$ cat config.mk
export PLATFORM = asap7
export DESIGN_NAME = tlp_tx_arbiter
export DESIGN_NICKNAME = d
export VERILOG_FILES = /design/src/rtl/tlp_xcvr_pkg.sv /design/src/rtl/tlp_tx_arbiter_rr_next_idx.sv /design/src/rtl/tlp_tx_arbiter.sv
export SDC_FILE = /design/constraint.sdc
export NUM_CORES = 1
export LEC_CHECK = 0
export BUFFER_PORTS_ARGS = -buffer_cell BUFx4_ASAP7_75t_R
export CORE_MARGIN = 1
export CORE_UTILIZATION = 40
export CORNER = TC
export CTS_BUF_LIST = BUFx4_ASAP7_75t_R
export DETAILED_ROUTE_END_ITERATION = 7
export MAX_ROUTING_LAYER = M5
export PLACE_DENSITY = 0.9
export SETUP_SLACK_MARGIN = 15.0
export SLEW_MARGIN = 20
export SYNTH_ARGS = -nofsm -noshare
export SYNTH_HDL_FRONTEND = slang
export SYNTH_SLANG_ARGS = --single-unit
$ cat constraint.sdc
# times in ps, capacitances in fF
create_clock -name pcieClk_in -period 470 [get_ports pcieClk_in]
set_clock_uncertainty 10 [all_clocks]
set_input_delay 47 -clock pcieClk_in [delete_from_list [all_inputs] [get_ports pcieClk_in]]
set_output_delay 47 -clock pcieClk_in [all_outputs]
set_load 2 [all_outputs]
$ cat src/rtl/tlp_xcvr_pkg.sv
// Shared types and sizing for the PCIe TLP transmit path.
package tlp_xcvr_pkg;
    localparam int F2C_TLPSIZE  = 128;
    // Two header QWs, the F2C payload in QWs, and two beats of margin.
    localparam int TX_MAX_BEATS = 2 + F2C_TLPSIZE / 8 + 2;

    typedef struct packed {
        logic [63:0] data;
        logic        sop;
        logic        eop;
    } TxBeat;

    typedef enum logic {
        S_OFFER = 1'b0,
        S_PKT   = 1'b1
    } ArbState;
endpackage

$ cat src/rtl/tlp_tx_arbiter_rr_next_idx.sv
// Round-robin successor of an index in 0..NUM-1, with explicit wrap for non-power-of-two NUM.
module rr_next_idx #(
    parameter int NUM = 2,
    parameter int W   = (NUM > 1) ? $clog2(NUM) : 1
) (
    input  logic [W-1:0] curIdx,
    output logic [W-1:0] nextIdx
);
    always_comb begin
        if (curIdx == W'(NUM - 1)) nextIdx = '0;
        else                       nextIdx = curIdx + 1'b1;
    end
endmodule

$ cat src/rtl/tlp_tx_arbiter.sv
// Packet-atomic round-robin arbiter sharing the 64-bit PCIe TX channel between NUM_SRC TLP generators.
module tlp_tx_arbiter
    import tlp_xcvr_pkg::*;
#(
    parameter int NUM_SRC   = 2,
    parameter int MAX_BEATS = TX_MAX_BEATS
) (
    input  logic                         pcieClk_in,
    input  logic                         pcieRstN_in,
    input  logic [NUM_SRC*64-1:0]        srcData_in,
    input  logic [NUM_SRC-1:0]           srcValid_in,
    input  logic [NUM_SRC-1:0]           srcSOP_in,
    input  logic [NUM_SRC-1:0]           srcEOP_in,
    output logic [NUM_SRC-1:0]           srcReady_out,
    output logic [63:0]                  txData_out,
    output logic                         txValid_out,
    output logic                         txSOP_out,
    output logic                         txEOP_out,
    input  logic                         txReady_in,
    output logic                         errSticky_out,
    output logic [$clog2(NUM_SRC)-1:0]   errSrc_out,
    output logic                         dbgState_out,
    output logic [$clog2(NUM_SRC)-1:0]   dbgCand_out
);
    localparam int IDX_W = $clog2(NUM_SRC);
    localparam int CNT_W = $clog2(MAX_BEATS + 1);

    ArbState          state;
    logic [IDX_W-1:0] cand;
    logic [IDX_W-1:0] candNext;
    logic [CNT_W-1:0] beatCount;
    logic [CNT_W-1:0] beatsNow;
    logic             errSticky;
    logic [IDX_W-1:0] errSrc;
    TxBeat            candBeat;
    logic             xfer;
    logic             errEvent;

    rr_next_idx #(.NUM(NUM_SRC), .W(IDX_W)) uNextIdx (
        .curIdx (cand),
        .nextIdx(candNext)
    );

    // Handshake: a beat moves in any cycle where the candidate's valid and txReady_in are both high;
    // ready is shown to the candidate only, and sources raise valid only while their ready is high.
    always_comb begin
        candBeat.data = srcData_in[64*cand +: 64];
        candBeat.sop  = srcSOP_in[cand];
        candBeat.eop  = srcEOP_in[cand];
        xfer          = txReady_in & srcValid_in[cand];

        srcReady_out       = '0;
        srcReady_out[cand] = txReady_in & pcieRstN_in;
        txData_out         = candBeat.data;
        txSOP_out          = candBeat.sop;
        txEOP_out          = candBeat.eop;
        txValid_out        = xfer & pcieRstN_in;

        // Beat count including the beat currently on the bus; saturates at the limit.
        beatsNow = (beatCount == CNT_W'(MAX_BEATS)) ? beatCount : beatCount + 1'b1;

        errEvent = 1'b0;
        if (xfer) begin
            if (state == S_OFFER) errEvent = !candBeat.sop;
            else                  errEvent = candBeat.sop ||
                                             (!candBeat.eop && beatsNow == CNT_W'(MAX_BEATS));
        end
    end

    always_ff @(posedge pcieClk_in or negedge pcieRstN_in) begin
        if (!pcieRstN_in) begin
            state     <= S_OFFER;
            cand      <= '0;
            beatCount <= '0;
            errSticky <= 1'b0;
            errSrc    <= '0;
        end else begin
            if (errEvent && !errSticky) begin
                errSticky <= 1'b1;
                errSrc    <= cand;
            end
            case (state)
                S_OFFER: begin
                    // Offer only rotates when the core could have taken a beat.
                    if (txReady_in) begin
                        if (xfer && candBeat.sop && !candBeat.eop) begin
                            state     <= S_PKT;
                            beatCount <= CNT_W'(1);
                        end else begin
                            cand <= candNext;
                        end
                    end
                end
                S_PKT: begin
                    if (xfer) begin
                        if (candBeat.eop || beatsNow == CNT_W'(MAX_BEATS)) begin
                            state     <= S_OFFER;
                            cand      <= candNext;
                            beatCount <= '0;
                        end else begin
                            beatCount <= beatsNow;
                        end
                    end
                end
                default: state <= S_OFFER;
            endcase
        end
    end

    assign errSticky_out = errSticky;
    assign errSrc_out    = errSrc;
    assign dbgState_out  = state;
    assign dbgCand_out   = cand;
endmodule

==> flow_metrics.tcl, run 1 <==
set metrics [dict create \
    cts_tree "done" \
    wl_per_cell_um 2.22 \
    p_sw_w 0.000197 \
    async_flop_share_pct 100 \
    wl_mm 1.08 \
    synthFlopType "DFFASRHQNx1" \
    syn_inst 227 \
    period_share_pct 86.5 \
    syn_area_sq_um 22.8 \
    p_per_area_mw_per_mm2 10700 \
    slew_viol_final 0 \
    fin_nets 570 \
    m4_length_um 224 \
    grt_max_degree 57 \
    layout_commonest_cell "BUFx4" \
    final.setup.tns_ps 0 \
    cts.sinks 9 \
    numCtsBuffers 3 \
    setup.worst_path.class "flop to output pin" \
    endpoint_kind "output pin" \
    fmax_ghz 2.46 \
    syn-mean-instance-area_sq_um 0.100 \
    clk_pin_slew_worst_paths_ps 14 \
    post-place-ws_ps 102 \
    die-area_sq_um 91.2 \
    wl_m2_um 322 \
    cp.required_ps 413 \
    fin_cells 486 \
    m3_length_um 418 \
    setup-violations-final 0 \
    hp-class "input port to async pin" \
    chipHeight_um 9.55 \
    irDropWorstVdd_mv 4.46 \
    rows 27 \
    drive_gt1_share_pct 69.2 \
    rsz0062_at_grt "no" \
    diodes 0 \
    grt_pass1_vias 2743 \
    worst_pin_slew_ps 132 \
    final_hold_viol_count 0 \
    clk_latency_ps 47 \
    grt_pass1_wl_mm 1.55 \
    finalCoreUtilization_pct 82.6 \
    dp.cells 481 \
    slowest_stage "DFFASRHQNx1" \
    drtIter0Drc 59 \
    timing.rr.end "beatCount[3]" \
    pwr-share-comb_pct 84.1 \
    via_per_inst 6.35 \
    vias 3087 \
    synth.ff_latch_count 9 \
    top_layer_used "M5" \
    p_sw_share_pct 40.9 \
    gp_congestion 0.646 \
    ioPinCount 210 \
    die_x_um 9.55 \
    start_util_pct 41.7 \
    detail-route-antenna-nets 0 \
    ff2ff_path_depth 6 \
    cp_max_fo 55 \
    max_stage_delay_ps 97 \
    path_cells "INVx2 -> BUFx3 -> AO21x1 -> BUFx4" \
    r2r_setup_slack_ps 101 \
    finalCriticalPeriod_ps 407 \
    post_cts_resized 0 \
    leakage_nw 44.5 \
    clkPwrFrac_pct 4.8 \
    critPathTopFamily "buffers and inverters" \
    dr.pass1.iters 3 \
    path_buf_inv 3 \
    clock_path_buffers 2 \
    status "finished, final reports clean" \
    relSlewSlack_pct 58.7 \
    yosysSeqAreaShare_pct 15.0 \
    startpoint_type "flop" \
    grt_overflow_total 0 \
    p_int_w 0.000285 \
    grt_util_all_layers_pct 18.0 \
    yosys_warnings 1 \
    whs_ps 5.57 \
    h-tree-depth 1 \
    drc 0 \
    portBuffers 209 \
    final_cell_mix "BUFx4 (213), AND2x2 (71), AO21x1 (70), AND3x1 (11), INVx1 (10)" \
    synth_cell_types 28 \
    pwr-share-seq_pct 11.1 \
    syn2layout_area_growth_pct 98.1 \
    maxCapViolations 0 \
    cp.arrival_ps 350 \
    dp_hpwl_um 940 \
    core_region_area_sq_um 54.7 \
    fin_ws_ps 63.4 \
    cts_root_buf "BUFx4" \
    reg2reg_from "dbgCand_out" \
]
==> cells in the mapped netlist, drive strengths merged, types with 2 or more instances <==
| master | number | area share, % |
|---|---|---|
| AO221 | 4 | 2.6 |
| AOI21 | 2 | 1.0 |
| AND3 | 11 | 4.2 |
| NOR2 | 3 | 1.4 |
| OR2 | 4 | 1.5 |
| AND5 | 3 | 1.5 |
| OAI21 | 2 | 1.0 |
| NAND2 | 5 | 1.9 |
| DFFASRHQN | 9 | 15 |
| AND4 | 2 | 0.90 |
| BUF | 19 | 6.7 |
| AND2 | 71 | 27 |
| AO21 | 71 | 27 |
| INV | 12 | 2.4 |
| OA211 | 2 | 1.0 |
==> what timing repair did <==
action / CTS / global route
setup buffers: 0 / 0
hold endpoints to repair: 9 / 0
hold buffers: 1 / 0
==> worst register-to-register path: cells and delay by family, from the launching register on <==
family                 cells  stage delay (ps)
DFF                        1               96
and+or+nand+nor            2               74
AOI/OAI and AO/OA          3              104
buffers and inverters      1               67
==> worst max-delay path by stage <==
stage               cells past startpoint        start        endpoint
global route                            4  dbgCand_out   txData_out[1]
detailed placement                      6  dbgCand_out    beatCount[3]
floorplan                               6  dbgCand_out     dbgCand_out
finish                                  4  dbgCand_out  txData_out[63]
global placement                        6  dbgCand_out    beatCount[2]
CTS                                     4  dbgCand_out   txData_out[1]
==> cell families (layout without fill, tap and decap cells) <==
logic type	Yosys count	after routing	share of synthesized area [%]
AND/OR/NAND/NOR	100	100	39.5
AO/OA/AOI/OAI	86	86	36.3
buffers and inverters	31	228	9.14
flip-flops	9	9	15.0
other	1	9	0.192
==> per-layer routing <==
metal | vias up | track usage (%)
M7 | - | -
M6 | 0 | -
M5 | 0 | 6.33
M4 | 126 | 7.21
M3 | 327 | 24.5
M2 | 1454 | 30.2
M1 | 1180 | -
==> power groups by stage <==
stage,Combinational (W),Clock [W],Sequential (W)
after global routing,0.000420,0.0000241,0.0000543
after CTS,0.000407,0.0000230,0.0000532
after global placement,0.000404,0,0.0000531
final,0.000406,0.0000232,0.0000534
after floorplan,0.000260,0,0.0000436
after detailed placement,0.000406,0,0.0000537
==> final cells by class <==
| cell class | instances | area, sq um |
|---|---|---|
| fillers | 328 | 9.54 |
| flip-flops and latches | 9 | 3.41 |
| well taps | 54 | 1.57 |
| multi-input cells | 186 | 17.3 |
| repair buffers | 212 | 21.6 |
| clock buffers | 4 | 0.408 |
| tie cells | 9 | 0.394 |
| inverters | 12 | 0.554 |
==> through the flow <==
step	instance area (sq um)	total power (W)
2_1_floorplan	23.2	0.000303
3_3_place_gp	44.7	0.000457
3_5_place_dp	44.7	0.000460
4_1_cts	45.2	0.000483
5_1_grt	45.2	0.000499
6_report	45.2	0.000483
==> flip-flops by register name (all words and copies together) (netlist names) <==
name           count
dbgState_out       1
dbgCand_out        1
beatCount          5
errSticky_out      1
errSrc_out         1
(Power assumes the default switching activity.)
==> run 2, diff against run 1 <==
--- a/config.mk
+++ b/config.mk
@@ -13,7 +13,7 @@
 export DETAILED_ROUTE_END_ITERATION = 7
 export MAX_ROUTING_LAYER = M5
 export PLACE_DENSITY = 0.9
-export SETUP_SLACK_MARGIN = 15.0
+export REMOVE_ABC_BUFFERS = 1
 export SLEW_MARGIN = 20
 export SYNTH_ARGS = -nofsm -noshare
 export SYNTH_HDL_FRONTEND = slang
==> flow_metrics.tcl, run 2 (synthesis gave the netlist of run 1 again) <==
set metrics [dict create \
    drive_gt1_share_pct 69.2 \
    via_per_inst 6.30 \
    core_region_area_sq_um 54.7 \
    p_per_area_mw_per_mm2 10700 \
    period_share_pct 78.8 \
    slowest_stage "DFFASRHQNx1" \
    portBuffers 209 \
    diodes 0 \
    p_int_w 0.000286 \
    gp_congestion 0.673 \
    clkPwrFrac_pct 4.8 \
    reg2reg_from "dbgCand_out" \
    grt_pass1_wl_mm 1.55 \
    wl_mm 1.04 \
    finalCriticalPeriod_ps 370 \
    r2r_setup_slack_ps 127 \
    cp.arrival_ps 313 \
    grt_overflow_total 0 \
    clock_path_buffers 2 \
    regArea_sq_um 3.41 \
    max_stage_delay_ps 64 \
    dp_hpwl_um 912 \
    rows 27 \
    die_x_um 9.55 \
    whs_ps 5.21 \
    detail-route-antenna-nets 0 \
    dr.pass1.iters 4 \
    regMostFlops "beatCount" \
    fin_ws_ps 99.7 \
    post-place-ws_ps 128 \
    drtIter0Drc 58 \
    die-area_sq_um 91.2 \
    final_hold_viol_count 0 \
    postCtsSetupRepairBufs 0 \
    cp.required_ps 413 \
    numCtsBuffers 3 \
    setup-violations-final 0 \
    leakage_nw 44.5 \
    pwr-share-comb_pct 84.9 \
    hp-class "input port to async pin" \
    syn2layout_area_growth_pct 98.1 \
    largest_reg_flops 5 \
    grt_pass1_vias 3014 \
    finalPower_w 0.000481 \
    timing.rr.end "dbgCand_out" \
    path_cells "BUFx3 -> AND2x2 -> AOI21x1 -> INVx1 -> BUFx4" \
    slew_viol_final 0 \
    p_sw_share_pct 40.7 \
    relSlewSlack_pct 55.2 \
    irDropWorstVdd_mv 3.29 \
    layout_commonest_cell "BUFx4" \
    worst_pin_slew_ps 143 \
    setup.worst_path.class "flop to output pin" \
    wl_per_cell_um 2.14 \
    cts.sinks 9 \
    cp_max_fo 68 \
    cts_tree "done" \
    num-fill-cells 309 \
    startpoint_type "flop" \
    drc 0 \
    p_sw_w 0.000196 \
    ioPinCount 210 \
    pwr-share-seq_pct 10.3 \
    clk_pin_slew_worst_paths_ps 14 \
    clk_latency_ps 47 \
    h-tree-depth 1 \
    vias 3062 \
    fmax_ghz 2.70 \
    status "finished, final reports clean" \
    rsz0062_at_grt "no" \
    final_cell_mix "BUFx4 (213), AND2x2 (71), AO21x1 (70), AND3x1 (11), INVx1 (10)" \
    maxCapViolations 0 \
    multi_input_comb_area_sq_um 17.3 \
    endpoint_kind "output pin" \
    grt_max_degree 69 \
    start_util_pct 41.7 \
    fin_nets 570 \
    grt_util_all_layers_pct 18.0 \
    cts_root_buf "BUFx4" \
    chipHeight_um 9.55 \
    finalCoreUtilization_pct 82.6 \
    ff2ff_path_depth 6 \
]
run 2: final cells by class:
cell class	instances	share of cell area, %
Multi-Input combinational cell	186	38.2
Tie cell	9	0.871
Clock buffer	4	0.904
Inverter	12	1.23
Tap cell	54	3.48
Sequential cell	9	7.55
Timing Repair Buffer	212	47.8
run 2: routing by layer:
metal,vias to the layer above,wire length (um),part of all wire [%],GRT usage [%]
M7,-,0,0,-
M6,0,0,0,-
M5,0,91,8.7,6.96
M4,109,220,21,9.32
M3,357,434,42,25.8
M2,1416,295,28,26.2
M1,1180,-,-,-
run 2: repair_timing:
action / in CTS / in global routing
resized for setup: 0 / 0
hold endpoints to repair: 9 / 0
hold buffers: 1 / 0
run 2: worst max-delay path by stage:
| stage | slack (ps) | depth (start not counted) | to | from |
|---|---|---|---|---|
| after floorplan | -91 | 5 | errSrc_out | dbgCand_out |
| after global placement | 132 | 6 | dbgCand_out | dbgCand_out |
| after detailed placement | 128 | 6 | dbgCand_out | dbgCand_out |
| after CTS | 101 | 5 | txEOP_out | dbgCand_out |
| after global routing | 87 | 5 | txEOP_out | dbgCand_out |
| final | 100 | 5 | txEOP_out | dbgCand_out |
run 2: critical path: cells and delay by family (launching register included):
| family | cells | cell delay [ps] |
|---|---|---|
| and+or+nand+nor | 1 | 46 |
| AOI/OAI and AO/OA | 1 | 41 |
| DFF | 1 | 64 |
| buffers and inverters | 3 | 109 |
run 2: metrics by stage:
step	cells	cell area [sq um]	setup TNS, ps
6_report	486	45.2	0
5_1_grt	486	45.2	0
4_1_cts	486	45.2	0
3_5_place_dp	481	44.7	0
3_3_place_gp	481	44.7	0
2_1_floorplan	216	21.6	-1144
run 2: power groups by stage:
stage                     Sequential [W]   Clock, W  Combinational [W]
after floorplan                0.0000630          0           0.000222
after global placement         0.0000498          0           0.000407
after detailed placement       0.0000500          0           0.000409
after CTS                      0.0000495  0.0000230           0.000411
after global routing           0.0000505  0.0000240           0.000426
final                          0.0000495  0.0000231           0.000409
==> run 3, diff against run 2 <==
--- a/config.mk
+++ b/config.mk
@@ -7,12 +7,12 @@
 export LEC_CHECK = 0
 export BUFFER_PORTS_ARGS = -buffer_cell BUFx4_ASAP7_75t_R
 export CORE_MARGIN = 1
-export CORE_UTILIZATION = 40
+export CORE_UTILIZATION = 33
 export CORNER = TC
 export CTS_BUF_LIST = BUFx4_ASAP7_75t_R
 export DETAILED_ROUTE_END_ITERATION = 7
 export MAX_ROUTING_LAYER = M5
-export PLACE_DENSITY = 0.9
+export PLACE_DENSITY = 0.8
 export REMOVE_ABC_BUFFERS = 1
 export SLEW_MARGIN = 20
 export SYNTH_ARGS = -nofsm -noshare
==> constraint.sdc (replaced) <==
# times in ps, capacitances in fF
create_clock -name pcieClk_in -period 300 [get_ports pcieClk_in]
set_clock_uncertainty 10 [all_clocks]
set_input_delay 30 -clock pcieClk_in [delete_from_list [all_inputs] [get_ports pcieClk_in]]
set_output_delay 30 -clock pcieClk_in [all_outputs]
set_load 2 [all_outputs]
==> flow_metrics.tcl, run 3 (synthesis gave the netlist of run 1 again) <==
set metrics [dict create \
    clk_pin_slew_worst_paths_ps 15 \
    cts_root_buf "BUFx4" \
    clock_path_buffers 2 \
    grt_overflow_total 0 \
    largest_reg_flops 5 \
    p_per_area_mw_per_mm2 16900 \
    cts_tree "done" \
    dp.cells 491 \
    ioPinCount 210 \
    period_share_pct 98.4 \
    regMostFlops "beatCount" \
    endpoint_kind "output pin" \
    drc 0 \
    pwr-share-seq_pct 9.6 \
    grt_pass1_wl_mm 1.60 \
    dr.pass1.iters 2 \
    ff2ff_path_depth 6 \
    grt_util_all_layers_pct 15.4 \
    core_region_area_sq_um 66.9 \
    vias 3010 \
    r2r_setup_slack_ps 12 \
    dp_hpwl_um 921 \
    maxCapViolations 0 \
    reg2reg_from "dbgCand_out" \
    diodes 0 \
    whs_ps 11.7 \
    numCtsBuffers 3 \
    layout_commonest_cell "BUFx4" \
    worst_pin_slew_ps 71.7 \
    final_cell_mix "BUFx4 (213), AND2x2 (71), AO21x1 (70), AND3x1 (11), INVx1 (10)" \
    pwr-share-comb_pct 85.7 \
    gp_congestion 0.607 \
    wl_mm 1.06 \
    grt_max_degree 69 \
    fin_cells 500 \
    drive_gt1_share_pct 69.8 \
    detail-route-antenna-nets 0 \
    start_util_pct 34.1 \
    leakage_nw 45.9 \
    p_sw_share_pct 39.9 \
    cp.arrival_ps 255 \
    crit_start "dbgCand_out" \
    rows 30 \
    cp.required_ps 260 \
    setup-violations-final 0 \
    portBuffers 209 \
    hp-class "input port to async pin" \
    die-area_sq_um 106 \
    p_sw_w 0.000312 \
    via_per_inst 6.02 \
    fin_nets 578 \
    clkPwrFrac_pct 4.7 \
    syn2layout_area_growth_pct 103 \
    cts.sinks 9 \
    startpoint_type "flop" \
    final_hold_viol_count 0 \
    status "finished, final reports clean" \
    setup.worst_path.end "srcReady_out[1]" \
    slew_viol_final 0 \
    finalCriticalPeriod_ps 295 \
    h-tree-depth 1 \
    fmax_ghz 3.39 \
    cp_max_fo 68 \
    grt_pass1_vias 2896 \
    die_x_um 10.3 \
    timing.rr.end "beatCount[2]" \
    relSlewSlack_pct 77.6 \
    irDropWorstVdd_mv 5.64 \
    drtIter0Drc 98 \
    chipHeight_um 10.3 \
    setup.worst_path.class "flop to output pin" \
    clk_latency_ps 47 \
    p_int_w 0.000469 \
    wl_per_cell_um 2.12 \
]
-- run 3: how the worst min path moves through the flow --
stage | from | endpoint | slack (ps) | cells past startpoint
final | pcieRstN_in | errSticky_out | 12 | 3
after global routing | pcieRstN_in | errSticky_out | 10 | 3
after CTS | pcieRstN_in | errSticky_out | 12 | 3
after detailed placement | pcieRstN_in | errSrc_out | 24 | 1
after global placement | pcieRstN_in | errSrc_out | 24 | 1
after floorplan | pcieRstN_in | beatCount[0] | -1 | 0
-- run 3: cell type report --
class | count | area (sq um)
clock buffer | 4 | 0.408
sequential | 9 | 3.41
tap | 60 | 1.75
tie | 9 | 0.394
inverter | 12 | 0.554
fill | 416 | 20.6
multi-input combinational | 186 | 17.3
timing repair buffer | 220 | 22.6
-- run 3: what timing repair did --
item,in CTS,in global routing
hold buffers,2,0
setup buffers,2,1
endpoints found under the hold margin,9,0
gates resized for setup,5,4
endpoints found under the setup margin,65,60
-- run 3: critical path, stage by stage (launching register included) --
cell	delay, ps
DFFASRHQNx1	77
INVx2	22
BUFx12f	31
AND3x1	35
BUFx4	26
-- run 3: power by group through the flow --
stage          combinational (W)  sequential [W]  clock (W)
2_1_floorplan           0.000348       0.0000987          0
3_3_place_gp            0.000653       0.0000758          0
3_5_place_dp            0.000655       0.0000768          0
4_1_cts                 0.000667       0.0000750  0.0000374
5_1_grt                 0.000697       0.0000766  0.0000394
6_report                0.000670       0.0000753  0.0000368
-- run 3: routing by layer --
metal / vias up / routed length [um] / GRT usage [%]
M1: 1196 / - / -
M7: - / 0 / -
M5: 0 / 112 / 7.32
M4: 107 / 190 / 8.65
M6: 0 / 0 / -
M3: 302 / 410 / 19.6
M2: 1405 / 345 / 23.6
-- run 3: stage by stage --
stage | setup TNS (ps) | utilization [%] | area, sq um | worst slack (ps) | total power (W)
after floorplan | -13172 | - | 21.6 | -261 | 0.000447
after CTS | 0 | 68.9 | 46.1 | 0.511 | 0.000779
after global placement | 0 | 67.7 | 45.3 | 31.6 | 0.000728
after global routing | -3.36 | 69.2 | 46.3 | -1.23 | 0.000813
after detailed placement | 0 | 67.7 | 45.3 | 24.4 | 0.000731
final | 0 | 69.2 | 46.3 | 4.89 | 0.000782
